### src/rtl/csa_pkg.sv
// Shared types and constants for the nibble-serial word adder.
// State enum, nibble width and nibble-count helper.
package csa_pkg;

  typedef enum logic [1:0] {
    IDLE,
    RUN,
    DONE
  } state_t;

  localparam int NIBBLE_W = 4;

  function automatic int nib_count(input int width);
    return width / NIBBLE_W;
  endfunction

endpackage

### src/rtl/csa_nibble_add.sv
// Combinational 4-bit carry-select adder: two ripple chains + muxes.
// Ports: a, b, cin in; sum, c3 (carry into bit 3), cout out.
module csa_nibble_add
  import csa_pkg::*;
(
  input  logic [NIBBLE_W-1:0] a,
  input  logic [NIBBLE_W-1:0] b,
  input  logic                cin,
  output logic [NIBBLE_W-1:0] sum,
  output logic                c3,
  output logic                cout
);

  logic [NIBBLE_W:0]   k0;
  logic [NIBBLE_W:0]   k1;
  logic [NIBBLE_W-1:0] s0;
  logic [NIBBLE_W-1:0] s1;

  always_comb begin
    k0    = '0;
    k1    = '0;
    s0    = '0;
    s1    = '0;
    k0[0] = 1'b0;
    k1[0] = 1'b1;
    for (int i = 0; i < NIBBLE_W; i++) begin
      s0[i]   = a[i] ^ b[i] ^ k0[i];
      k0[i+1] = (a[i] & b[i]) | (k0[i] & (a[i] ^ b[i]));
      s1[i]   = a[i] ^ b[i] ^ k1[i];
      k1[i+1] = (a[i] & b[i]) | (k1[i] & (a[i] ^ b[i]));
    end
  end

  assign sum  = cin ? s1 : s0;
  assign c3   = cin ? k1[NIBBLE_W-1] : k0[NIBBLE_W-1];
  assign cout = cin ? k1[NIBBLE_W] : k0[NIBBLE_W];

endmodule

### src/rtl/csa_word_sequencer.sv
// Nibble-serial word adder around one carry-select nibble adder.
// in_* valid/ready operand port; out_* valid/ready result port.
module csa_word_sequencer
  import csa_pkg::*;
#(
  parameter int WIDTH = 16
) (
  input  logic             clk,
  input  logic             rst_n,
  input  logic             in_valid,
  output logic             in_ready,
  input  logic [WIDTH-1:0] in_a,
  input  logic [WIDTH-1:0] in_b,
  input  logic             in_cin,
  output logic             out_valid,
  input  logic             out_ready,
  output logic [WIDTH-1:0] out_sum,
  output logic             out_cout,
  output logic             out_ovf
);

  localparam int N     = nib_count(WIDTH);
  localparam int IDX_W = (N > 1) ? $clog2(N) : 1;

  state_t             state_q;
  logic [IDX_W-1:0]   idx_q;
  logic [WIDTH-1:0]   a_q;
  logic [WIDTH-1:0]   b_q;
  logic               carry_q;
  logic [WIDTH-1:0]   sum_q;
  logic               cout_q;
  logic               ovf_q;
  logic               in_ready_q;
  logic               out_valid_q;

  logic [NIBBLE_W-1:0] na;
  logic [NIBBLE_W-1:0] nb;
  logic [NIBBLE_W-1:0] ns;
  logic                nc3;
  logic                ncout;
  logic                last;

  always_comb begin
    na = '0;
    nb = '0;
    for (int i = 0; i < N; i++) begin
      if (idx_q == IDX_W'(i)) begin
        na = a_q[i*NIBBLE_W +: NIBBLE_W];
        nb = b_q[i*NIBBLE_W +: NIBBLE_W];
      end
    end
  end

  assign last = (idx_q == IDX_W'(N - 1));

  csa_nibble_add u_nib (
    .a    (na),
    .b    (nb),
    .cin  (carry_q),
    .sum  (ns),
    .c3   (nc3),
    .cout (ncout)
  );

  always_ff @(posedge clk or negedge rst_n) begin
    if (!rst_n) begin
      state_q     <= IDLE;
      idx_q       <= '0;
      a_q         <= '0;
      b_q         <= '0;
      carry_q     <= 1'b0;
      sum_q       <= '0;
      cout_q      <= 1'b0;
      ovf_q       <= 1'b0;
      in_ready_q  <= 1'b1;
      out_valid_q <= 1'b0;
    end else begin
      unique case (state_q)
        IDLE: begin
          if (in_valid) begin
            a_q        <= in_a;
            b_q        <= in_b;
            carry_q    <= in_cin;
            idx_q      <= '0;
            sum_q      <= '0;
            in_ready_q <= 1'b0;
            state_q    <= RUN;
          end
        end
        RUN: begin
          for (int i = 0; i < N; i++) begin
            if (idx_q == IDX_W'(i)) begin
              sum_q[i*NIBBLE_W +: NIBBLE_W] <= ns;
            end
          end
          carry_q <= ncout;
          idx_q   <= idx_q + 1'b1;
          if (last) begin
            cout_q      <= ncout;
            ovf_q       <= nc3 ^ ncout;
            idx_q       <= '0;
            out_valid_q <= 1'b1;
            state_q     <= DONE;
          end
        end
        DONE: begin
          if (out_ready) begin
            out_valid_q <= 1'b0;
            in_ready_q  <= 1'b1;
            state_q     <= IDLE;
          end
        end
        default: begin
          out_valid_q <= 1'b0;
          in_ready_q  <= 1'b1;
          state_q     <= IDLE;
        end
      endcase
    end
  end

  assign in_ready  = in_ready_q;
  assign out_valid = out_valid_q;
  assign out_sum   = sum_q;
  assign out_cout  = cout_q;
  assign out_ovf   = ovf_q;

endmodule

### config.mk
export PLATFORM = ihp-sg13g2
export DESIGN_NAME = csa_word_sequencer
export DESIGN_NICKNAME = d
export VERILOG_FILES = /design/src/rtl/csa_pkg.sv /design/src/rtl/csa_nibble_add.sv /design/src/rtl/csa_word_sequencer.sv
export SDC_FILE = /design/constraint.sdc
export NUM_CORES = 1
export LEC_CHECK = 0
export BUFFER_PORTS_ARGS = -buffer_cell sg13g2_buf_2
export CAP_MARGIN = 25
export CORE_UTILIZATION = 40
export CTS_BUF_LIST = sg13g2_buf_2 sg13g2_buf_4 sg13g2_buf_8
export CTS_CLUSTER_DIAMETER = 200
export DETAILED_ROUTE_END_ITERATION = 8
export GPL_TIMING_DRIVEN = 0
export PLACE_DENSITY = 0.61
export RECOVER_POWER = 100
export SYNTH_ARGS = -nofsm -noshare
export SYNTH_HDL_FRONTEND = slang
export SYNTH_SLANG_ARGS = --single-unit
### constraint.sdc
create_clock -name clk -period 2.33 [get_ports clk]
set_input_delay 0.233 -clock clk [delete_from_list [all_inputs] [get_ports clk]]
set_output_delay 0.233 -clock clk [all_outputs]
set_load 0.1 [all_outputs]
Word level (Yosys, flattened, before mapping)
Cells that the tools add are included.
{"block": "word_totals", "regBits": 57, "latch_bits": 0, "mem_bits_rw": 0, "romBits": 0, "inputBits": 37, "output_inout_bits": 20, "elab_cells": 101, "n_memories": 0}
{"block": "op_classes", "add_sub_neg": 1, "n_mul": 0, "n_div": 0, "n_lt_le_gt_ge": 0, "eq_ne": 11, "shifts": 0, "mux": 32, "n_bitwise": 31, "n_reduce_logical": 13}
{"cell": "4-bit two-way mux", "n": 13}
{"cell": "16-bit case mux with 2 select lines", "n": 1}
{"cell": "3-bit AND reduction", "n": 7}
{"cell": "16-bit two-way mux", "n": 1}
{"cell": "2-bit inequality test, second input constant", "n": 6}
{"cell": "1-bit XOR", "n": 11}
{"cell": "1-bit bitwise AND", "n": 10}
{"cell": "2-bit two-way mux", "n": 5}
{"cell": "1-bit two-way mux", "n": 7}
{"cell": "1-bit OR", "n": 7}
{"cell": "2-bit equality test, second input constant", "n": 3}
{"cell": "1-bit case mux with 3 select lines", "n": 2}
{"cell": "2-bit case mux with 3 select lines", "n": 1}
{"cell": "2-bit AND reduction", "n": 3}
{"cell": "2-bit by 1-bit equality test with 1-bit output, second input constant", "n": 2}
{"cell": "2-bit zero test", "n": 2}
{"cell": "2-bit case mux with 2 select lines", "n": 1}
{"cell": "1-bit NOT", "n": 3}
{"cell": "2-bit by 1-bit adder with 2-bit output, second input constant", "n": 1}
{"cell": "1-bit case mux with 2 select lines", "n": 1}
{"cell": "2-bit nonzero test", "n": 1}

Longest topological paths before layout
Gate-level depths: netlist of run 1.
{"block": "logic_depth", "depth_word": 15, "ltp_mapped": 7, "depth_no_buf": 5}

By module
Synthesis of run 1 repeated with hierarchy kept, for this count alone.
{"block": "unflattened", "cells_unflattened": 232, "area_unflattened_um2": 5045.5}
{"mod": "csa_word_sequencer", "instances": 1, "cells_per_inst": 201, "area_per_inst_um2": 4715.4, "seq_area_each_um2": 2792.4}
{"mod": "csa_nibble_add", "instances": 1, "cells_per_inst": 31, "area_per_inst_um2": 330.1, "seq_area_each_um2": 0.0}

Least setup slack after synthesis of run 1
No wires, ideal clock.
{"block": "synth_path", "kind": "reg-to-reg", "from": "register idx_q[1]", "to": "register sum_q[11] (netlist: out_sum[11])", "setup_time_ns": 0.128, "arrival_time_ns": 1.150, "required_ns": 2.202, "slack_ns": 1.053, "path_stages_with_launch": 7, "n_path_buf": 1, "period_less_slack_ns": 1.277, "cell_sequence": "dfrbpq_1 -> buf_16 -> mux4_1 -> o21ai_1 -> a221oi_1 -> a221oi_1 -> o21ai_1"}
{"block": "synth_via", "elab_chain_len": 15, "elab_cells_between_ends": 35, "classes_between": "4 x eq/ne; 11 x mux; 18 x bitwise; 2 x reduce/logical"}
{"element": "start: declaration", "line_no": "csa_word_sequencer.sv:26", "text": "logic [IDX_W-1:0] idx_q;"}
{"element": "start signal: assignment", "line_no": "csa_word_sequencer.sv:97", "text": "idx_q <= idx_q + 1'b1;"}
{"element": "2-bit zero test", "line_no": "csa_word_sequencer.sv:47", "text": "if (idx_q == IDX_W'(i)) begin"}
{"element": "4-bit two-way mux (4 in a row)", "line_no": "csa_word_sequencer.sv:47"}
{"element": "1-bit bitwise AND or 1-bit XOR (tied branches)"}
{"element": "1-bit OR", "line_no": "csa_nibble_add.sv:30", "text": "k1[i+1] = (a[i] & b[i]) | (k1[i] & (a[i] ^ b[i]));"}
{"element": "1-bit bitwise AND", "line_no": "csa_nibble_add.sv:30"}
{"element": "1-bit OR", "line_no": "csa_nibble_add.sv:30"}
{"element": "1-bit bitwise AND", "line_no": "csa_nibble_add.sv:30"}
{"element": "1-bit OR", "line_no": "csa_nibble_add.sv:30"}
{"element": "1-bit XOR", "line_no": "csa_nibble_add.sv:29", "text": "s1[i] = a[i] ^ b[i] ^ k1[i];"}
{"element": "4-bit two-way mux", "line_no": "csa_nibble_add.sv:34", "text": "assign sum = cin ? s1 : s0;"}
{"element": "4-bit two-way mux", "line_no": "csa_word_sequencer.sv:92", "text": "if (idx_q == IDX_W'(i)) begin"}
{"element": "16-bit case mux with 2 select lines", "line_no": "csa_word_sequencer.sv:78", "text": "unique case (state_q)"}
{"element": "end signal: indexed assignment", "line_no": "csa_word_sequencer.sv:93", "text": "sum_q[i*NIBBLE_W +: NIBBLE_W] <= ns;"}
{"element": "end: declaration", "line_no": "csa_word_sequencer.sv:30", "text": "logic [WIDTH-1:0] sum_q;"}
Parallel ways exist; a longest one is shown, timed or not. The select of a mux whose other input is x is not followed.
A chain may end at the register's enable or synchronous reset.

Worst setup path in the final report of run 1
{"block": "layout_path", "from": "register idx_q[1]", "to": "register sum_q[3] (netlist: out_sum[3])"}
{"block": "layout_via", "elab_chain_len": 15, "elab_cells_between_ends": 35, "classes_between": "4 x eq/ne; 11 x mux; 18 x bitwise; 2 x reduce/logical"}
{"element": "2-bit zero test", "line_no": "csa_word_sequencer.sv:47, csa_word_sequencer.sv:92"}
{"element": "4-bit two-way mux (4 in a row)", "line_no": "csa_word_sequencer.sv:47"}
{"element": "1-bit bitwise AND or 1-bit XOR (tied branches)"}
{"element": "1-bit OR", "line_no": "csa_nibble_add.sv:30"}
{"element": "1-bit bitwise AND", "line_no": "csa_nibble_add.sv:30"}
{"element": "1-bit OR", "line_no": "csa_nibble_add.sv:30"}
{"element": "1-bit bitwise AND", "line_no": "csa_nibble_add.sv:30"}
{"element": "1-bit OR", "line_no": "csa_nibble_add.sv:30"}
{"element": "1-bit XOR", "line_no": "csa_nibble_add.sv:29"}
{"element": "4-bit two-way mux", "line_no": "csa_nibble_add.sv:34"}
{"element": "4-bit two-way mux", "line_no": "csa_word_sequencer.sv:92"}
{"element": "16-bit case mux with 2 select lines", "line_no": "csa_word_sequencer.sv:78"}
Parallel ways exist; a longest one is shown, timed or not. The select of a mux whose other input is x is not followed.

==> implementation parameters, run 1 <==
Parameter                              Value

Outcome
  Run status ... finished with violations
  Violations in the final reports ... fanout limit

Die
  Die W ... 144 µm
  Standard-cell rows ... 28
  Die ar. ... 20800 µm²
  Chip Height ... between 100 and 150 µm
  N_taps ... 0
  Core Region ... 11500 µm²
  I/O pins ... 57
  Initial core utilization ... 0.414

STA
  Max-fanout violation count ... 1
  Post-route setup TNS ... 0 ps
  Count of pins over their slew limit ... 0
  Total setup violations reported at the end of the flow ... 0
  Worst-margin pin slew ... roughly 500 ps
  Minimum clock period ... 1950 ps
  Post-Route Skew ... 2.60 ps
  Final count of hold timing violations ... 0
  Peak Freq ... roughly 500 MHz
  Post-route clock period utilization ... 0.835
  Worst hold slack across all endpoints ... 94.4 ps
  Setup repair after global routing missed its margin ... no
  Worst slew margin relative to its limit ... 0.801

Layout
  Relative area change from synthesis to final layout ... 21.5%
  Post-route non-filler standard cell count ... between 300 and 400
  Layout Utilization ... 0.503
  Final-stage net count ... 334
  Fraction of final layout cells with drive strength greater than 1 ... 0.185
  Number of diodes added for antenna fixing ... 0
  Most frequent standard cell in the layout excluding fill and tap cells ... dfrbpq_1
  Commonest cells after routing, fill and taps aside ... dfrbpq_1 (57), buf_1 (43), mux2_1 (36), buf_2 (36), o21ai_1 (20)
  Final instance area ... 5800 µm²

Detailed routing
  Routed wl Metal4 ... roughly 86 µm
  Routed Metal3 length ... about 4200 µm
  Number of vias in the routed layout ... approximately 1800
  First drt pass iteration count ... 4
  Routed Metal2 length ... ~4400 µm
  Via density ... 5.93
  Highest Signal Layer ... Metal4
  Mean routed wirelength per cell ... 29.0 µm
  Routed Antenna Nets ... 0
  Remaining routing DRC violations ... 0
  Initial drt markers ... 97
  DRT Wirelength ... between 8000 and 9000 µm

Clock tree
  Clock sink count ... 57
  CTS tree ... done
  Clock root buffer ... buf_4
  Clock insertion delay at the later pin of the skew report ... 330 ps
  Num CTS Buffers ... 17
  Clk buf depth ... 2
  Post-cts gate resize count ... 0
  Post-CTS clock slew at the launch and capture registers of the worst setup and hold paths ... approximately 30 ps
  Count of buffers added by post-CTS timing repair for setup ... 0
  Hold buffers post-CTS ... 0
  Maximum level of the CTS H-tree ... 4

Synthesis
  Syn Nets ... 242
  Cell taking the most area after synthesis ... dfrbpq_1
  Area contributors post-synth ... dfrbpq_1 (58%), mux2_1 (14%), mux4_1 (6.4%), o21ai_1 (3.8%), nand2b_1 (2.1%)
  Number of distinct library cell variants in the gate-level netlist after synthesis ... 23
  Number of instances in the synthesized netlist ... around 210
  Area of the mapped netlist ... between 4000 and 5000 µm²
  Synthesis Warnings ... 1
  Top cell type's share of synthesized area ... 0.585
  Average instance area after synthesis ... roughly 23 µm²
  Number of register bits inferred by synthesis ... 57
  Post-synthesis sequential area ratio ... 0.585

Worst setup path
  Worst stage delay on the critical path ... 460 ps
  Slowest-stage cell, CP ... a221oi_1
  Maximum fanout along the worst path ... 8
  Number of buffer and inverter instances along the worst setup path ... 2
  Data required time of the critical path ... between 2000 and 3000 ps
  Critical path class ... flop to flop
  Capturing element type of the critical path ... flop
  Delay-heaviest family, CP ... compound AO/OA/AOI/OAI gates
  Worst endpoint data arrival time ... between 2000 and 2500 ps
  Launching element type of the critical path ... flop
  Cells along the critical path ... buf_16 > buf_1 > mux4_1 > o21ai_1 > a221oi_1 > a221oi_1 > o21ai_1

Global routing
  Initial antenna violation count ... 0
  Overall fraction of global-route tracks in use ... 0.0609
  Overall overflow remaining after global route ... 0
  Wire length of the first global-routing pass ... 13700 µm
  Via count of the first global-routing pass ... approximately 2000
  Largest net degree at the start of global routing ... 17

Pwr
  Leakage dissipation ... 400 nW
  Power density of the placed cells ... ~860 nW/µm²
  Max rail drop VDD ... 0.00546 V

Flow run
  Max capacitance violation total ... 0

Place
  DP Area ... ~5400 µm²
  Count of placed standard cells including taps ... ~280
  Estimated wirelength of the detail-placed design ... around 6700 µm
  Routability Congestion ... 0.502
  Total of buffers placed on input and output ports ... 56

Worst hold path
  Hold Path Class ... input pin to flop
==> synthesized netlist by cell type, drive strengths merged <==
master  number
nand2       11
buf          9
nand4        1
a21oi        6
a21o         4
and2         1
nand2b      11
or2          3
a22oi        2
nor2         7
o21ai       20
and3         1
xnor2        5
xor2         3
nor2b        2
a221oi       3
nand3        9
dfrbpq      57
mux4         8
mux2        36
inv          6
==> final timing paths <==
check | startpoint | endpoint | slack (ps) | cells after the start
worst min-delay path | in_a[4] | a_q[4] | 90 | 2
max in group asynchronous | rst_n | out_sum[5] | 1400 | 5
worst max register to register | idx_q[1] | out_sum[3] | 380 | 7
worst max-delay path | idx_q[1] | out_sum[3] | 380 | 7
min in group asynchronous | rst_n | idx_q[0] | 210 | 2
worst min register to register | out_sum[11] | out_sum[11] | 280 | 2
==> sequential cells by signal (all words and copies together), names as in the netlist <==
name       flops
out_sum       16
out_valid      1
carry_q        1
out_ovf        1
state_q        2
b_q           16
out_cout       1
a_q           16
idx_q          2
in_ready       1
==> logic make-up (layout without fill, tap and decap cells) <==
| family | count (synthesis) | count (layout) | synth area share |
|---|---|---|---|
| DFF | 57 | 57 | 0.585 |
| muxes | 44 | 44 | 0.201 |
| AOI/OAI and AO/OA | 35 | 35 | 0.0737 |
| xor gates and xnor gates | 8 | 8 | 0.0243 |
| and+or+nand+nor | 46 | 46 | 0.0817 |
| buffers and inverters | 15 | 112 | 0.0353 |
==> through the flow <==
stage	setup slack [ps]	total power, mW
6_report	384	5.00
5_1_grt	175	5.29
4_1_cts	340	5.08
3_5_place_dp	343	4.25
3_3_place_gp	687	4.20
2_1_floorplan	1050	3.74
==> layer usage <==
metal | up-vias | GRT usage
Metal1 | 982 | -
Metal2 | 792 | 0.145
Metal3 | 17 | 0.103
Metal4 | 0 | 0.000876
Metal5 | - | 0
==> power breakdown <==
| part | internal, mW | total (mW) | switching (mW) |
|---|---|---|---|
| logic | 0.812 | 2.06 | 1.25 |
| clock network | 0.525 | 0.809 | 0.284 |
| registers | 1.97 | 2.13 | 0.159 |
| total | 3.30 | 5.00 | 1.69 |
==> cell type report <==
class | instances | area, µm²
fillers | 638 | 5730
repair buffers | 73 | 595
inverters | 6 | 32.7
flip-flops and latches | 57 | 2790
clock inverters | 7 | 38.1
plain buffers | 9 | 136
multi-input cells | 133 | 1820
clock buffers | 17 | 392
(Power assumes the default switching activity.)
==> run 2: changes to the inputs <==
--- a/config.mk
+++ b/config.mk
@@ -12,7 +12,7 @@
 export CTS_CLUSTER_DIAMETER = 200
 export DETAILED_ROUTE_END_ITERATION = 8
 export GPL_TIMING_DRIVEN = 0
-export PLACE_DENSITY = 0.61
+export PLACE_DENSITY = 0.64
 export RECOVER_POWER = 100
 export SYNTH_ARGS = -nofsm -noshare
 export SYNTH_HDL_FRONTEND = slang
==> constraint.sdc (replaced) <==
create_clock -name clk -period 1.7 [get_ports clk]
set_input_delay 0.17 -clock clk [delete_from_list [all_inputs] [get_ports clk]]
set_output_delay 0.17 -clock clk [all_outputs]
set_load 0.1 [all_outputs]
==> run 2 against run 1 <==
Against the previous run:
- the flow still finishes with violations (fanout limit)
- design area up 2.7%
- die area stayed put
- routed wire length increased by 1.7%
- sequential share of layout area shrank 1.2 points
- highest routed layer unchanged
- first-iteration DRC count is 31% lower
==> implementation parameters, run 2 (synthesis gave the netlist of run 1 again) <==
Parameter                              Value

STA
  Minimum clock period ... roughly 1600 ps
  Worst-margin pin slew ... 436 ps
  Setup repair after global routing missed its margin ... no
  Worst Setup Slack, final ... approximately 140 ps
  Total setup violations reported at the end of the flow ... 0
  Worst slew margin relative to its limit ... 0.826
  Peak Freq ... around 640 MHz
  Post-route clock period utilization ... 0.917
  Final count of hold timing violations ... 0
  Max-fanout violation count ... 1
  Count of pins over their slew limit ... 0
  Post-Route Skew ... around 2.8 ps
  Worst hold slack across all endpoints ... between 20 and 30 ps

Pwr
  Leakage dissipation ... approximately 390 nW
  Total power ... 6.99 mW
  Max rail drop VDD ... between 0.015 and 0.02 V
  Power density of the placed cells ... between 1000 and 1500 nW/µm²

Detailed routing
  Number of vias in the routed layout ... 1889
  Routed Metal3 length ... roughly 4300 µm
  First drt pass iteration count ... 4
  Routed wl Metal4 ... around 130 µm
  Routed Antenna Nets ... 0
  Mean routed wirelength per cell ... approximately 28 µm
  Routed Metal2 length ... between 4000 and 5000 µm
  DRT Wirelength ... 8900 µm
  Remaining routing DRC violations ... 0
  Initial drt markers ... between 60 and 70
  Via density ... between 6 and 7

Layout
  Final-stage net count ... ~350
  Fraction of final layout cells with drive strength greater than 1 ... 0.188
  Layout Utilization ... 0.517
  Area of the multi-input gates ... between 1500 and 2000 µm²
  Relative area change from synthesis to final layout ... 24.7%
  Number of diodes added for antenna fixing ... 0
  Commonest cells after routing, fill and taps aside ... dfrbpq_1 (57), buf_1 (44), buf_2 (38), mux2_1 (36), o21ai_1 (20)
  Most frequent standard cell in the layout excluding fill and tap cells ... dfrbpq_1
  Filler Cell Count ... approximately 650
  Register area ... ~2800 µm²

Die
  N_taps ... 0
  Die W ... roughly 140 µm
  Initial core utilization ... 0.414
  Die ar. ... between 20000 and 25000 µm²
  Chip Height ... 144 µm
  I/O pins ... 57
  Standard-cell rows ... 28
  Core Region ... 11500 µm²

Outcome
  Run status ... finished with violations
  Violations in the final reports ... fanout limit

Place
  Estimated wirelength of the detail-placed design ... ~6800 µm
  Minimum setup slack after placement ... -247 ps
  Total of buffers placed on input and output ports ... 56
  Routability Congestion ... 0.505

Worst hold path
  Cell count of the worst hold path ... 2
  Hold path endpoint ... b_q[6]
  Hold Path Class ... input pin to flop
  Startpoint of the tightest hold check path ... in_b[6]

Worst setup path
  Reg2reg end ... out_sum[7]
  Capturing element type of the critical path ... flop
  Path depth of the worst reg2reg path ... 8
  Critical path class ... flop to flop
  Critical register-to-register path startpoint ... idx_q[1]
  Worst reg2reg setup slack ... 140 ps
  Launching element type of the critical path ... flop
  Data required time of the critical path ... 1910 ps
  Worst endpoint data arrival time ... ~1800 ps
  Maximum fanout along the worst path ... 8

Clock tree
  Clock root buffer ... buf_4
  Post-CTS clock slew at the launch and capture registers of the worst setup and hold paths ... roughly 30 ps
  Clock insertion delay at the later pin of the skew report ... between 300 and 400 ps
  Clock sink count ... 57
  CTS tree ... done
  Num CTS Buffers ... 17
  Maximum level of the CTS H-tree ... 4
  Clk buf depth ... 2

Global routing
  Wire length of the first global-routing pass ... 13900 µm
  Initial antenna violation count ... 0
  Overall fraction of global-route tracks in use ... 0.0618
  Largest net degree at the start of global routing ... 17
  Overall overflow remaining after global route ... 0
  Via count of the first global-routing pass ... roughly 2100

Flow run
  Max capacitance violation total ... 0
[run 2: cell types whose count changed in the layout (fill, tap and decap cells not counted), sizes merged]
cell / change
dlygate4sd3: +7
buf: +4
[run 2: routing by layer]
layer	vias up	track usage	share of wire
Metal5	-	0	0
Metal4	0	0	0.014
Metal3	24	0.104	0.48
Metal2	860	0.148	0.51
Metal1	1005	-	-
[run 2: critical path, cell delays in order, from the launching register on]
cell and delay [ps]:
dfrbpq_1 210, buf_16 90, buf_4 120, mux4_1 300, o21ai_1 170, a221oi_1 120
a221oi_1 180, buf_2 160, o21ai_1 80
[run 2: worst max-delay path by stage]
stage	end	slack (ps)	cells past startpoint	from
5_1_grt	out_sum[7]	40	8	idx_q[1]
4_1_cts	out_sum[7]	50	8	idx_q[1]
3_5_place_dp	out_sum[11]	-250	7	idx_q[1]
6_report	out_sum[7]	140	8	idx_q[1]
3_3_place_gp	out_sum[11]	70	6	idx_q[1]
2_1_floorplan	out_sum[11]	420	6	idx_q[1]
[run 2: timing repair]
| action | in CTS | in global routing |
|---|---|---|
| endpoints found under the setup margin | 8 | 8 |
| hold buffers | 0 | 7 |
| resized for setup | 1 | 2 |
| setup buffers | 1 | 3 |
| hold endpoints to repair | 0 | 7 |
| pin swaps | 1 | 3 |
[run 2: power breakdown]
group / internal [mW] / switching (mW)
Sequential: 2.70 / 0.217
Combinational: 1.21 / 1.76
Clock: 0.720 / 0.394
[run 2: metrics by stage]
stage | TNS (ps) | cells | area [µm²]
after floorplan | 0 | 205 | 4780
after global placement | 0 | 261 | 5290
after detailed placement | -1030 | 278 | 5410
after CTS | 0 | 303 | 5850
after global routing | 0 | 313 | 5960
final | 0 | 313 | 5960
[run 2: area by class of cell]
type                       count  area share
buffer                         9      0.0228
clock buffer                  17      0.0658
clock inverter                 7     0.00640
inverter                       6     0.00548
multi-input combinational    133       0.305
sequential                    57       0.469
timing repair buffer          84       0.126
